**src/rtl/div_pkg.sv**
```systemverilog
// Shared constants and FSM encoding for the divider and its BCD readout stage.
package div_pkg;

  localparam int DIV_WIDTH  = 8;
  localparam int BCD_DIGITS = 3;

  // Counter must reach DIV_WIDTH, hence the +1.
  localparam int CNT_W = $clog2(DIV_WIDTH + 1);

  typedef logic [1:0] state_t;

  localparam state_t ST_IDLE    = 2'd0;
  localparam state_t ST_CONVERT = 2'd1;
  localparam state_t ST_DONE    = 2'd2;

endpackage

```
**src/rtl/div_bcd_formatter_if.sv**
```systemverilog
// Input (quotient/remainder) and output (BCD) handshakes of the formatter.
interface div_bcd_formatter_if #(
  parameter int WIDTH  = 8,
  parameter int DIGITS = 3
);

  logic                  in_valid;
  logic                  in_ready;
  logic [WIDTH-1:0]      quotient;
  logic [WIDTH-1:0]      remainder;
  logic                  out_valid;
  logic                  out_ready;
  logic [4*DIGITS-1:0]   q_bcd;
  logic [4*DIGITS-1:0]   r_bcd;

  // master: whoever feeds operands and consumes results
  modport master (
    output in_valid, quotient, remainder, out_ready,
    input  in_ready, out_valid, q_bcd, r_bcd
  );

  // slave: the formatter itself
  modport slave (
    input  in_valid, quotient, remainder, out_ready,
    output in_ready, out_valid, q_bcd, r_bcd
  );

endinterface

```
**src/rtl/bcd_dabble_step.sv**
```systemverilog
// One double-dabble step: add 3 to every digit >= 5, then shift {bcd, bin} left.
module bcd_dabble_step #(
  parameter int WIDTH  = 8,
  parameter int DIGITS = 3
) (
  input  logic [4*DIGITS-1:0] bcd_i,
  input  logic [WIDTH-1:0]    bin_i,
  output logic [4*DIGITS-1:0] bcd_o,
  output logic [WIDTH-1:0]    bin_o
);

  logic [4*DIGITS-1:0] adj;

  // Per-digit correction; digits are independent, no carry between them.
  for (genvar g = 0; g < DIGITS; g++) begin : g_dig
    assign adj[4*g +: 4] = (bcd_i[4*g +: 4] >= 4'd5) ? bcd_i[4*g +: 4] + 4'd3
                                                     : bcd_i[4*g +: 4];
  end

  // Binary MSB moves into BCD bit 0; the adjusted BCD MSB falls off (never set in range).
  assign bcd_o = {adj[4*DIGITS-2:0], bin_i[WIDTH-1]};
  assign bin_o = {bin_i[WIDTH-2:0], 1'b0};

endmodule

```
**src/rtl/div_bcd_formatter.sv**
```systemverilog
// Sequential binary-to-BCD formatter for the divider's quotient and remainder.
module div_bcd_formatter
  import div_pkg::*;
#(
  parameter int WIDTH  = DIV_WIDTH,
  parameter int DIGITS = BCD_DIGITS
) (
  input logic              clk,
  input logic              rst,
  div_bcd_formatter_if.slave bus
);

  localparam int CW = $clog2(WIDTH + 1);
  localparam int BW = 4 * DIGITS;

  state_t          state_q, state_d;
  logic [CW-1:0]   cnt_q, cnt_d;
  logic [WIDTH-1:0] q_bin_q, q_bin_d, r_bin_q, r_bin_d;
  logic [BW-1:0]   q_bcd_q, q_bcd_d, r_bcd_q, r_bcd_d;

  logic [WIDTH-1:0] q_bin_nx, r_bin_nx;
  logic [BW-1:0]    q_bcd_nx, r_bcd_nx;

  bcd_dabble_step #(.WIDTH(WIDTH), .DIGITS(DIGITS)) u_step_q (
    .bcd_i (q_bcd_q),
    .bin_i (q_bin_q),
    .bcd_o (q_bcd_nx),
    .bin_o (q_bin_nx)
  );

  bcd_dabble_step #(.WIDTH(WIDTH), .DIGITS(DIGITS)) u_step_r (
    .bcd_i (r_bcd_q),
    .bin_i (r_bin_q),
    .bcd_o (r_bcd_nx),
    .bin_o (r_bin_nx)
  );

  // Next-state: accept in IDLE, one dabble step per clock in CONVERT, hold in DONE.
  always_comb begin
    state_d = state_q;
    cnt_d   = cnt_q;
    q_bin_d = q_bin_q;
    r_bin_d = r_bin_q;
    q_bcd_d = q_bcd_q;
    r_bcd_d = r_bcd_q;
    case (state_q)
      ST_IDLE: begin
        if (bus.in_valid) begin
          q_bin_d = bus.quotient;
          r_bin_d = bus.remainder;
          q_bcd_d = '0;
          r_bcd_d = '0;
          cnt_d   = '0;
          state_d = ST_CONVERT;
        end
      end
      ST_CONVERT: begin
        q_bin_d = q_bin_nx;
        r_bin_d = r_bin_nx;
        q_bcd_d = q_bcd_nx;
        r_bcd_d = r_bcd_nx;
        cnt_d   = cnt_q + CW'(1);
        // Last of WIDTH steps lands on this edge.
        if (cnt_q == CW'(WIDTH - 1)) state_d = ST_DONE;
      end
      ST_DONE: begin
        if (bus.out_ready) state_d = ST_IDLE;
      end
      default: state_d = ST_IDLE;
    endcase
  end

  // State registers; reset discards any conversion in flight.
  always_ff @(posedge clk) begin
    if (rst) begin
      state_q <= ST_IDLE;
      cnt_q   <= '0;
      q_bin_q <= '0;
      r_bin_q <= '0;
      q_bcd_q <= '0;
      r_bcd_q <= '0;
    end else begin
      state_q <= state_d;
      cnt_q   <= cnt_d;
      q_bin_q <= q_bin_d;
      r_bin_q <= r_bin_d;
      q_bcd_q <= q_bcd_d;
      r_bcd_q <= r_bcd_d;
    end
  end

  assign bus.in_ready  = (state_q == ST_IDLE);
  assign bus.out_valid = (state_q == ST_DONE);
  assign bus.q_bcd     = q_bcd_q;
  assign bus.r_bcd     = r_bcd_q;

endmodule

```
**src/flat_wrapper.sv**
```systemverilog
// flat-port wrapper written by rule: the top's interface ports become plain ports
module div_bcd_formatter_flat import div_pkg::*;
#(
  parameter int WIDTH  = DIV_WIDTH,
  parameter int DIGITS = BCD_DIGITS
)
  (clk, rst, bus_in_valid, bus_quotient, bus_remainder, bus_out_ready, bus_in_ready, bus_out_valid, bus_q_bcd, bus_r_bcd);
  div_bcd_formatter_if #(.WIDTH(WIDTH), .DIGITS(DIGITS)) bus_i ();
  input logic clk;
  input logic rst;
  input wire logic [$bits(bus_i.in_valid)-1:0] bus_in_valid;
  input wire logic [$bits(bus_i.quotient)-1:0] bus_quotient;
  input wire logic [$bits(bus_i.remainder)-1:0] bus_remainder;
  input wire logic [$bits(bus_i.out_ready)-1:0] bus_out_ready;
  output wire logic [$bits(bus_i.in_ready)-1:0] bus_in_ready;
  output wire logic [$bits(bus_i.out_valid)-1:0] bus_out_valid;
  output wire logic [$bits(bus_i.q_bcd)-1:0] bus_q_bcd;
  output wire logic [$bits(bus_i.r_bcd)-1:0] bus_r_bcd;
  assign bus_i.in_valid = bus_in_valid;
  assign bus_i.quotient = bus_quotient;
  assign bus_i.remainder = bus_remainder;
  assign bus_i.out_ready = bus_out_ready;
  assign bus_in_ready = bus_i.in_ready;
  assign bus_out_valid = bus_i.out_valid;
  assign bus_q_bcd = bus_i.q_bcd;
  assign bus_r_bcd = bus_i.r_bcd;
  div_bcd_formatter #(.WIDTH(WIDTH), .DIGITS(DIGITS)) u_core (.clk(clk), .rst(rst), .bus(bus_i));
endmodule
```
**config.mk**
```make
export PLATFORM = asap7
export DESIGN_NAME = div_bcd_formatter_flat
export DESIGN_NICKNAME = d
export VERILOG_FILES = /design/src/rtl/div_pkg.sv /design/src/rtl/div_bcd_formatter_if.sv /design/src/rtl/bcd_dabble_step.sv /design/src/rtl/div_bcd_formatter.sv /design/src/flat_wrapper.sv
export SDC_FILE = /design/constraint.sdc
export NUM_CORES = 1
export LEC_CHECK = 0
export ABC_CLOCK_PERIOD_IN_PS = 190
export BUFFER_PORTS_ARGS = -buffer_cell BUFx2_ASAP7_75t_R
export CAP_MARGIN = 20
export CELL_PAD_IN_SITES_DETAIL_PLACEMENT = 1
export CELL_PAD_IN_SITES_GLOBAL_PLACEMENT = 2
export CORE_ASPECT_RATIO = 0.6
export CORE_MARGIN = 1.2
export CORE_UTILIZATION = 33
export CORNER = TC
export CTS_BUF_LIST = BUFx8_ASAP7_75t_R BUFx16f_ASAP7_75t_R
export CTS_CLUSTER_SIZE = 25
export DETAILED_ROUTE_END_ITERATION = 8
export HOLD_SLACK_MARGIN = 5.0
export PLACE_DENSITY = 0.73
export SYNTH_ARGS = -nofsm -noshare
export SYNTH_HDL_FRONTEND = slang
export SYNTH_SLANG_ARGS = --single-unit
```
**constraint.sdc**
```tcl
# times in ps, capacitances in fF
create_clock -name clk -period 190 [get_ports clk]
set_input_delay 38 -clock clk [delete_from_list [all_inputs] [get_ports clk]]
set_output_delay 38 -clock clk [all_outputs]
set_load 2 [all_outputs]
```
==> results of run 1 <==
-- how the worst max path moves through the flow --
stage                      start             endpoint  slack [ps]
2_1_floorplan  u_core.state_q[0]      u_core.cnt_q[3]         -21
3_3_place_gp   u_core.state_q[0]  u_core.bus.r_bcd[3]         -11
3_5_place_dp   u_core.state_q[0]  u_core.bus.q_bcd[3]         -13
4_1_cts        u_core.state_q[1]        bus_out_valid         -33
5_1_grt        u_core.state_q[0]        bus_out_valid         -36
6_report       u_core.state_q[0]        bus_out_valid         -30
-- cell usage after synthesis (4+ instances only) --
cell / number / share of area
OA21x2: 21 / 0.062
NOR2x1: 7 / 0.018
XNOR2x2: 4 / 0.018
AOI221x1: 14 / 0.082
INVx1: 35 / 0.044
AO32x1: 14 / 0.047
AND4x1: 8 / 0.023
AND2x2: 10 / 0.025
DFFHQNx1: 46 / 0.38
BUFx3: 4 / 0.010
AO21x1: 16 / 0.040
AO32x2: 10 / 0.038
OA211x2: 6 / 0.020
AO21x2: 6 / 0.018
BUFx2: 6 / 0.013
OR3x1: 8 / 0.020
BUFx6f: 7 / 0.029
NAND2x1: 21 / 0.053
-- layout make-up --
type                            count  share of cell area
Multi-Input combinational cell    160               0.399
Clock buffer                        6              0.0258
Inverter                           37              0.0425
Timing Repair Buffer              104               0.203
Clock inverter                      2             0.00347
Sequential cell                    46               0.290
Tap cell                           56              0.0353
-- report_power, final --
group          switching [mW]  internal [mW]  total (mW)
registers             0.00763          0.298       0.306
logic                  0.0441         0.0448      0.0889
clock network           0.106          0.130       0.236
total                   0.158          0.473       0.631
-- critical path, stage by stage, from the launching register on --
cell	delay, ps
DFFHQNx1	64
BUFx3	31
AND2x4	21
BUFx6f	17
-- timing repair --
action | CTS | global route
setup endpoints to repair | 47 | 66
gates cloned | 2 | 1
pin swaps | 2 | 3
resized for setup | 19 | 31
setup buffers | 28 | 12
-- per-stage QoR --
stage / cell area, um2 / hold WS, ps / power, mW / util / instances
floorplan: 35.0 / 51.2 / 0.379 / - / 258
global placement: 39.9 / 60.8 / 0.394 / 0.401 / 361
finish: 46.3 / 16.9 / 0.631 / 0.465 / 411
CTS: 44.6 / 15.9 / 0.628 / 0.448 / 399
detailed placement: 39.9 / 60.3 / 0.394 / 0.401 / 361
global route: 46.3 / 16.7 / 0.646 / 0.465 / 411
-- flip-flops by register name, summed over array words and instances, names as in the netlist --
register          flops
u_core.cnt_q          4
u_core.q_bin_q        8
u_core.bus.r_bcd     12
u_core.bus.q_bcd     12
u_core.r_bin_q        8
u_core.state_q        2
-- logic make-up (layout without fill, tap and decap cells) --
family,count (synthesis),after routing,synth area share
compound gates,95,95,0.337
xor+xnor,4,4,0.0184
buf+inv,55,149,0.108
flops,46,46,0.385
simple gates,58,61,0.151
-- layer usage --
| metal | global-route usage | wire length, um | vias up |
|---|---|---|---|
| M7 | 0 | 0 | - |
| M6 | 0 | 0 | 0 |
| M5 | 0.0150 | 22 | 0 |
| M4 | 0.0220 | 56 | 31 |
| M3 | 0.104 | 360 | 132 |
| M2 | 0.157 | 404 | 1548 |
| M1 | - | - | 1124 |
==> impl_metrics.tcl, run 1 <==
set metrics [dict create \
    rr_startpoint "u_core.state_q[1]" \
    yosysWarningCount 1 \
    ant_nets 0 \
    multi_input_area_um2 18.5 \
    cts_hold_buf 0 \
    cts_tree "done" \
    via_per_inst 6.90 \
    post-route-period-util 1.16 \
    crit_fanout 4 \
    leakagePower_nw 50.0 \
    hold_path_end "u_core.r_bin_q[5]" \
    cts_root_buf "BUFx8" \
    r2r_cells 5 \
    syn_area_um2 34.8 \
    slew-limit-headroom 0.803 \
    drtIter0Drc 72 \
    slew_viol_final 0 \
    wirelength_um 843 \
    die_area_um2 162 \
    synth_nets 278 \
    powerDensity_mw_per_mm2 13600 \
    final_cell_mix "57 x BUFx3, 45 x DFFHQNx1, 33 x BUFx2" \
    grt_pass1_wl_um 1290 \
    hold_violations 0 \
    clk_pin_slew_ps 18 \
    path_class "reg -> out" \
    cts_buffers 5 \
    holdPathStages 3 \
    crit_arrival_ps 182 \
    place_congestion 0.524 \
    fmax_ghz 4.55 \
    wire_per_inst_um 2.05 \
    cap_violations 0 \
    die_w_um 15.7 \
    row_count 28 \
    drt_pass1_iterations 4 \
    htree_num_levels 2 \
    failed_checks "negative setup slack" \
    start_kind "flop" \
    rsz0062_at_grt "true" \
    seq_area_um2 13.4 \
    post-place-ws_ps -12.8 \
    grt_pass1_vias 2686 \
    ctsLongestPathBuffers 2 \
    worstReg2RegEnd "u_core.bus.r_bcd[3]" \
    vias 2835 \
    fin_setup_tns_ps -463 \
    grt-ovfl-total 0 \
    finClkSkew_ps 2.86 \
    place_hpwl_um 538 \
    final_common_cell "BUFx3" \
    ys.flop_type "DFFHQNx1" \
    setup_violations 44 \
    period_minus_slack_ps 220 \
    drive_gt1_frac 0.549 \
    status "complete, but fails checks" \
    ir_drop_v 0.00419 \
    insertion_delay_ps 49 \
    io_buffer_count 45 \
    start_util 0.350 \
    coreArea_um2 99.6 \
    cp.required_ps 152 \
    synth-seq-area-share 0.385 \
    hp-class "in -> reg" \
    hp-start "bus_remainder[5]" \
    diodes 0 \
    ys_ff_latch 46 \
    async_reset_ff_frac 0 \
    synthDistinctLibCells 29 \
    tightest_slew_ps 63.0 \
    fillers 666 \
    setup_ws_ps -30.0 \
    drc_errors 0 \
    rrSetupSlack_ps -26 \
    die_y_um 10.4 \
    final_nets 374 \
    avgSynthCellArea_um2 0.135 \
    grt.total_usage 0.0611 \
    io_pins 46 \
    synth_cells 258 \
    clock-sinks 46 \
    synthToLayoutAreaGrowth_pct 32.8 \
    grt_max_degree 21 \
    endpoint_kind "output port" \
]
Note: power is estimated with default switching activity, not from simulation.
==> run 2, diff against run 1 <==
--- a/config.mk
+++ b/config.mk
@@ -11,7 +11,7 @@
 export CELL_PAD_IN_SITES_DETAIL_PLACEMENT = 1
 export CELL_PAD_IN_SITES_GLOBAL_PLACEMENT = 2
 export CORE_ASPECT_RATIO = 0.6
-export CORE_MARGIN = 1.2
+export CORE_MARGIN = 1
 export CORE_UTILIZATION = 33
 export CORNER = TC
 export CTS_BUF_LIST = BUFx8_ASAP7_75t_R BUFx16f_ASAP7_75t_R
==> run 2 against run 1 <==
The run still ends with negative setup slack unresolved. Hold slack gained 0.53 ps. Sequential share of layout area up 0.37 points. First-iteration DRC count up 44%. Via count is 2.0% higher. Largest cell class unchanged. Combinational power is 3.8% lower. Cell count shrank 0.24%. Critical path type is now reg -> reg. Global-route usage increased by 0.66 points. Largest power group unchanged.
==> impl_metrics.tcl, run 2 (synthesized netlist as in run 1, its figures left out) <==
set metrics [dict create \
    status "complete, but fails checks" \
    failed_checks "negative setup slack" \
    cp_slowest_cell "DFFHQNx2" \
    drt_pass1_iterations 4 \
    leakagePower_nw 49.2 \
    fmax_ghz 4.43 \
    crit_fanout 28 \
    period_minus_slack_ps 226 \
    die_w_um 15.3 \
    diodes 0 \
    grt_max_degree 29 \
    wire_per_inst_um 2.01 \
    via_per_inst 7.06 \
    grt.total_usage 0.0677 \
    final_common_cell "BUFx3" \
    hp-class "in -> reg" \
    crit_chain "BUFx4f -> NAND2x1 -> BUFx10 -> BUFx6f -> NAND2x1 -> AOI221x1" \
    cts_tree "done" \
    setup_violations 39 \
    cpMostUsedCell "NAND2x1" \
    grt_pass1_wl_um 1320 \
    slew-limit-headroom 0.805 \
    powerDensity_mw_per_mm2 13200 \
    grt-ovfl-total 0 \
    rsz0062_at_grt "true" \
    drtIter0Drc 104 \
    slew_viol_final 0 \
    cts_root_buf "BUFx8" \
    wl_m3_um 337 \
    die_area_um2 152 \
    setup_ws_ps -35.8 \
    wirelength_um 824 \
    wl_m2_um 387 \
    clock-sinks 46 \
    finClkSkew_ps 2.32 \
    ctsLongestPathBuffers 2 \
    path_class "reg -> reg" \
    grt_pass1_vias 2751 \
    cts_buffers 5 \
    hold_violations 0 \
    start_kind "flop" \
    io_pins 46 \
    start_util 0.336 \
    drive_gt1_frac 0.563 \
    synthToLayoutAreaGrowth_pct 31.3 \
    endpoint_kind "flop" \
    fin_setup_tns_ps -800 \
    place_hpwl_um 511 \
    slowest_delay_ps 69 \
    insertion_delay_ps 49 \
    io_buffer_count 45 \
    htree_num_levels 2 \
    ir_drop_v 0.00389 \
    row_count 29 \
    place_congestion 0.531 \
    crit_arrival_ps 260 \
    wl_m4_um 67 \
    cp.required_ps 224 \
    final_core_util 0.442 \
    die_y_um 9.96 \
    ant_nets 0 \
    clk_pin_slew_ps 18 \
    final_cell_mix "51 x BUFx3, 44 x DFFHQNx1, 37 x BUFx2" \
    drc_errors 0 \
    cap_violations 0 \
    final_nets 371 \
    cts_hold_buf 0 \
    post-route-period-util 1.19 \
    vias 2893 \
    tightest_slew_ps 62.2 \
    coreArea_um2 104 \
]
-- run 2: critical path, delay by kind of cell (launching register included) --
family	cells	cell delay, ps
AOI/OAI and AO/OA	1	15
buffers and inverters	3	87
DFF	1	69
and+or+nand+nor	2	26
-- run 2: layout make-up --
cell class	count	area, um2
Timing Repair Buffer	100	8.94
Clock buffer	6	1.05
Multi-Input combinational cell	161	18.4
Clock inverter	2	0.146
Sequential cell	46	13.4
Inverter	37	2.04
Tap cell	58	1.69
Fill cell	659	57.9
-- run 2: repair_timing --
item                                   in CTS  in global routing
setup buffers                              30                  8
endpoints found under the hold margin       0                  0
cloned                                      4                  0
pin swaps                                   1                  0
setup endpoints to repair                  64                 60
gates resized for setup                    18                 25
-- run 2: worst paths after layout --
check / startpoint / end / slack, ps / cells past startpoint
worst max-delay path: u_core.state_q[1] / u_core.r_bin_q[7] / -36 / 6
worst min-delay path: bus_quotient[7] / u_core.q_bin_q[7] / 17 / 3
worst max register to register: u_core.state_q[1] / u_core.r_bin_q[7] / -36 / 6
worst min register to register: u_core.q_bin_q[1] / u_core.q_bin_q[1] / 61 / 1
-- run 2: routing by layer --
layer	vias up	GRT usage	part of all wire
M2	1588	0.180	0.47
M3	150	0.111	0.41
M6	0	0	0
M4	34	0.0210	0.081
M1	1121	-	-
M5	0	0.0209	0.039
M7	-	0	0
-- run 2: per-stage QoR --
step	hold slack, ps	cell area, um2	instances	total power [mW]	setup slack, ps
global placement	61.0	39.8	361	0.395	-11.1
floorplan	51.2	35.0	258	0.379	-20.7
detailed placement	60.3	39.8	361	0.395	-15.6
finish	17.5	45.7	410	0.604	-35.8
CTS	17.2	44.5	402	0.606	-33.6
global route	17.3	45.7	410	0.620	-39.8
-- run 2: where the power goes --
group	total, mW	switching, mW	internal [mW]
Clock	0.213	0.101	0.112
Sequential	0.306	0.00741	0.298
Combinational	0.0855	0.0437	0.0417
==> run 3, diff against run 2 <==
--- a/config.mk
+++ b/config.mk
@@ -5,6 +5,7 @@
 export SDC_FILE = /design/constraint.sdc
 export NUM_CORES = 1
 export LEC_CHECK = 0
+export ABC_AREA = 1
 export ABC_CLOCK_PERIOD_IN_PS = 190
 export BUFFER_PORTS_ARGS = -buffer_cell BUFx2_ASAP7_75t_R
 export CAP_MARGIN = 20
==> run 3 against run 2 <==
The run still ends with negative setup slack unresolved. Setup slack better by 7.5 ps. Sequential cell count unchanged. Via count up 16%. Critical endpoint is now bus_in_ready. Maximum frequency up 3.4%. Synthesized cell count up 22%. Cell area up 28%.
==> impl_metrics.tcl, run 3 <==
set metrics [dict create \
    crit_arrival_ps 180 \
    final_common_cell "BUFx3" \
    start_util 0.336 \
    failed_checks "negative setup slack" \
    io_pins 46 \
    async_reset_ff_frac 0 \
    ctsLongestPathBuffers 2 \
    grt-ovfl-total 0 \
    cp_slowest_cell "DFFHQNx2" \
    synthToLayoutAreaGrowth_pct 48.0 \
    synthTopCellsByCount "68 x AOI21x1, 46 x DFFHQNx1, 46 x NAND2x1, 34 x INVx1, 21 x OAI21x1" \
    via_per_inst 6.20 \
    cts_buffers 5 \
    synth-seq-area-share 0.338 \
    grt_pass1_vias 3225 \
    ir_drop_v 0.00411 \
    power_frac_seq 0.449 \
    cp.required_ps 152 \
    slowest_delay_ps 65 \
    synthDistinctLibCells 21 \
    finClkSkew_ps 3.19 \
    drt_pass1_iterations 2 \
    place_area_um2 47.6 \
    die_area_um2 169 \
    switchingPower_mw 0.184 \
    status "complete, but fails checks" \
    grt_max_degree 23 \
    ys_ff_latch 46 \
    final_core_util 0.497 \
    p_int_mw 0.497 \
    pwr-share-clk 0.352 \
    cts_tree "done" \
    avgSynthCellArea_um2 0.126 \
    place_congestion 0.534 \
    cts_root_buf "BUFx8" \
    syn_area_um2 39.6 \
    drc_errors 0 \
    setup_violations 57 \
    yosysWarningCount 1 \
    yosysMostFrequentCell "AOI21x1" \
    insertion_delay_ps 50 \
    grt.total_usage 0.0704 \
    io_buffer_count 45 \
    period_minus_slack_ps 218 \
    coreArea_um2 118 \
    setup_ws_ps -28.3 \
    drtIter0Drc 43 \
    synth_cells 315 \
    fin_setup_tns_ps -635 \
    slew-limit-headroom 0.735 \
    cap_violations 0 \
    p_sw_frac 0.271 \
    cpMostUsedCell "BUFx6f" \
    wirelength_um 956 \
    crit_fanout 3 \
    htree_num_levels 2 \
    dp.cells 449 \
    tightest_slew_ps 85.0 \
    ant_nets 0 \
    endpoint_kind "output port" \
    final_cell_mix "115 x BUFx3, 68 x AOI21x1, 44 x DFFHQNx1" \
    hold_violations 0 \
    fmax_ghz 4.58 \
    crit_buf_inv 3 \
    p_comb_frac 0.199 \
    start_kind "flop" \
    whs_ps 10.3 \
    vias 3350 \
    crit_chain "BUFx6f -> NAND2x2 -> INVx2 -> BUFx6f" \
    post-route-period-util 1.15 \
    powerDensity_mw_per_mm2 11600 \
    leakagePower_nw 70.2 \
    diodes 0 \
    clk_pin_slew_ps 18 \
    post-place-ws_ps -11.9 \
    die_w_um 16.1 \
    synth_top_cell_by_area "DFFHQNx1" \
    path_class "reg -> out" \
    final_nets 497 \
    row_count 31 \
    final_area_um2 58.7 \
    synth_top_area_share 0.338 \
    synth_nets 335 \
    die_y_um 10.5 \
    power_mw 0.681 \
    place_hpwl_um 626 \
    ys.flop_type "DFFHQNx1" \
    hp-class "in -> reg" \
    slew_viol_final 0 \
    synthTopCellsByArea "DFFHQNx1 34%, AOI21x1 20%, NAND2x1 10%" \
    rsz0062_at_grt "true" \
    path_delay_family "flip-flops" \
    clock-sinks 46 \
    wire_per_inst_um 1.77 \
    fin_cells 540 \
    drive_gt1_frac 0.525 \
    grt_pass1_wl_um 1520 \
]
[run 3: area by class of cell]
| cell class | count | area (um2) |
|---|---|---|
| flip-flops and latches | 46 | 13.4 |
| fillers | 795 | 59.3 |
| repair buffers | 175 | 16.5 |
| inverters | 41 | 2.42 |
| clock buffers | 6 | 1.20 |
| multi-input cells | 208 | 23.1 |
| clock inverters | 2 | 0.160 |
| well taps | 62 | 1.81 |
[run 3: kinds of logic after synthesis]
| family | after synthesis | share of synthesized area |
|---|---|---|
| and+or+nand+nor | 78 | 0.196 |
| buffers and inverters | 62 | 0.0953 |
| AOI/OAI and AO/OA | 123 | 0.346 |
| xor gates and xnor gates | 6 | 0.0243 |
| DFF | 46 | 0.338 |
[run 3: tightest hold or removal path: cells and delay by family]
family / cells / cell delay (ps)
AOI/OAI and AO/OA: 1 / 9
buffers and inverters: 1 / 13
and+or+nand+nor: 1 / 16
[run 3: power by group through the flow]
stage	Combinational [mW]	Sequential (mW)	Clock, mW
floorplan	0.0826	0.316	0
CTS	0.127	0.306	0.241
global placement	0.109	0.317	0
finish	0.136	0.306	0.240
detailed placement	0.110	0.317	0
global route	0.142	0.306	0.250
[run 3: worst paths after layout]
kind	startpoint	to	slack [ps]	depth (start not counted)
max reg2reg	u_core.state_q[1]	u_core.r_bin_q[2]	-24	6
max	u_core.state_q[1]	bus_in_ready	-28	4
min reg2reg	u_core.q_bin_q[0]	u_core.q_bin_q[0]	64	2
min	bus_out_ready	u_core.state_q[1]	10	3
[run 3: timing repair]
action                                  4_1_cts  5_1_grt
resized for setup                            74       16
pin swaps                                     8       11
setup buffers                                52       22
hold buffers                                  2        0
endpoints found under the setup margin       47       67
endpoints found under the hold margin         2        0
cloned                                        6        1
[run 3: routing by layer]
metal	global-route usage	wire, um
M2	0.169	433
M3	0.131	432
M4	0.0212	59
M5	0.0220	30
M6	0	0
M7	0	0
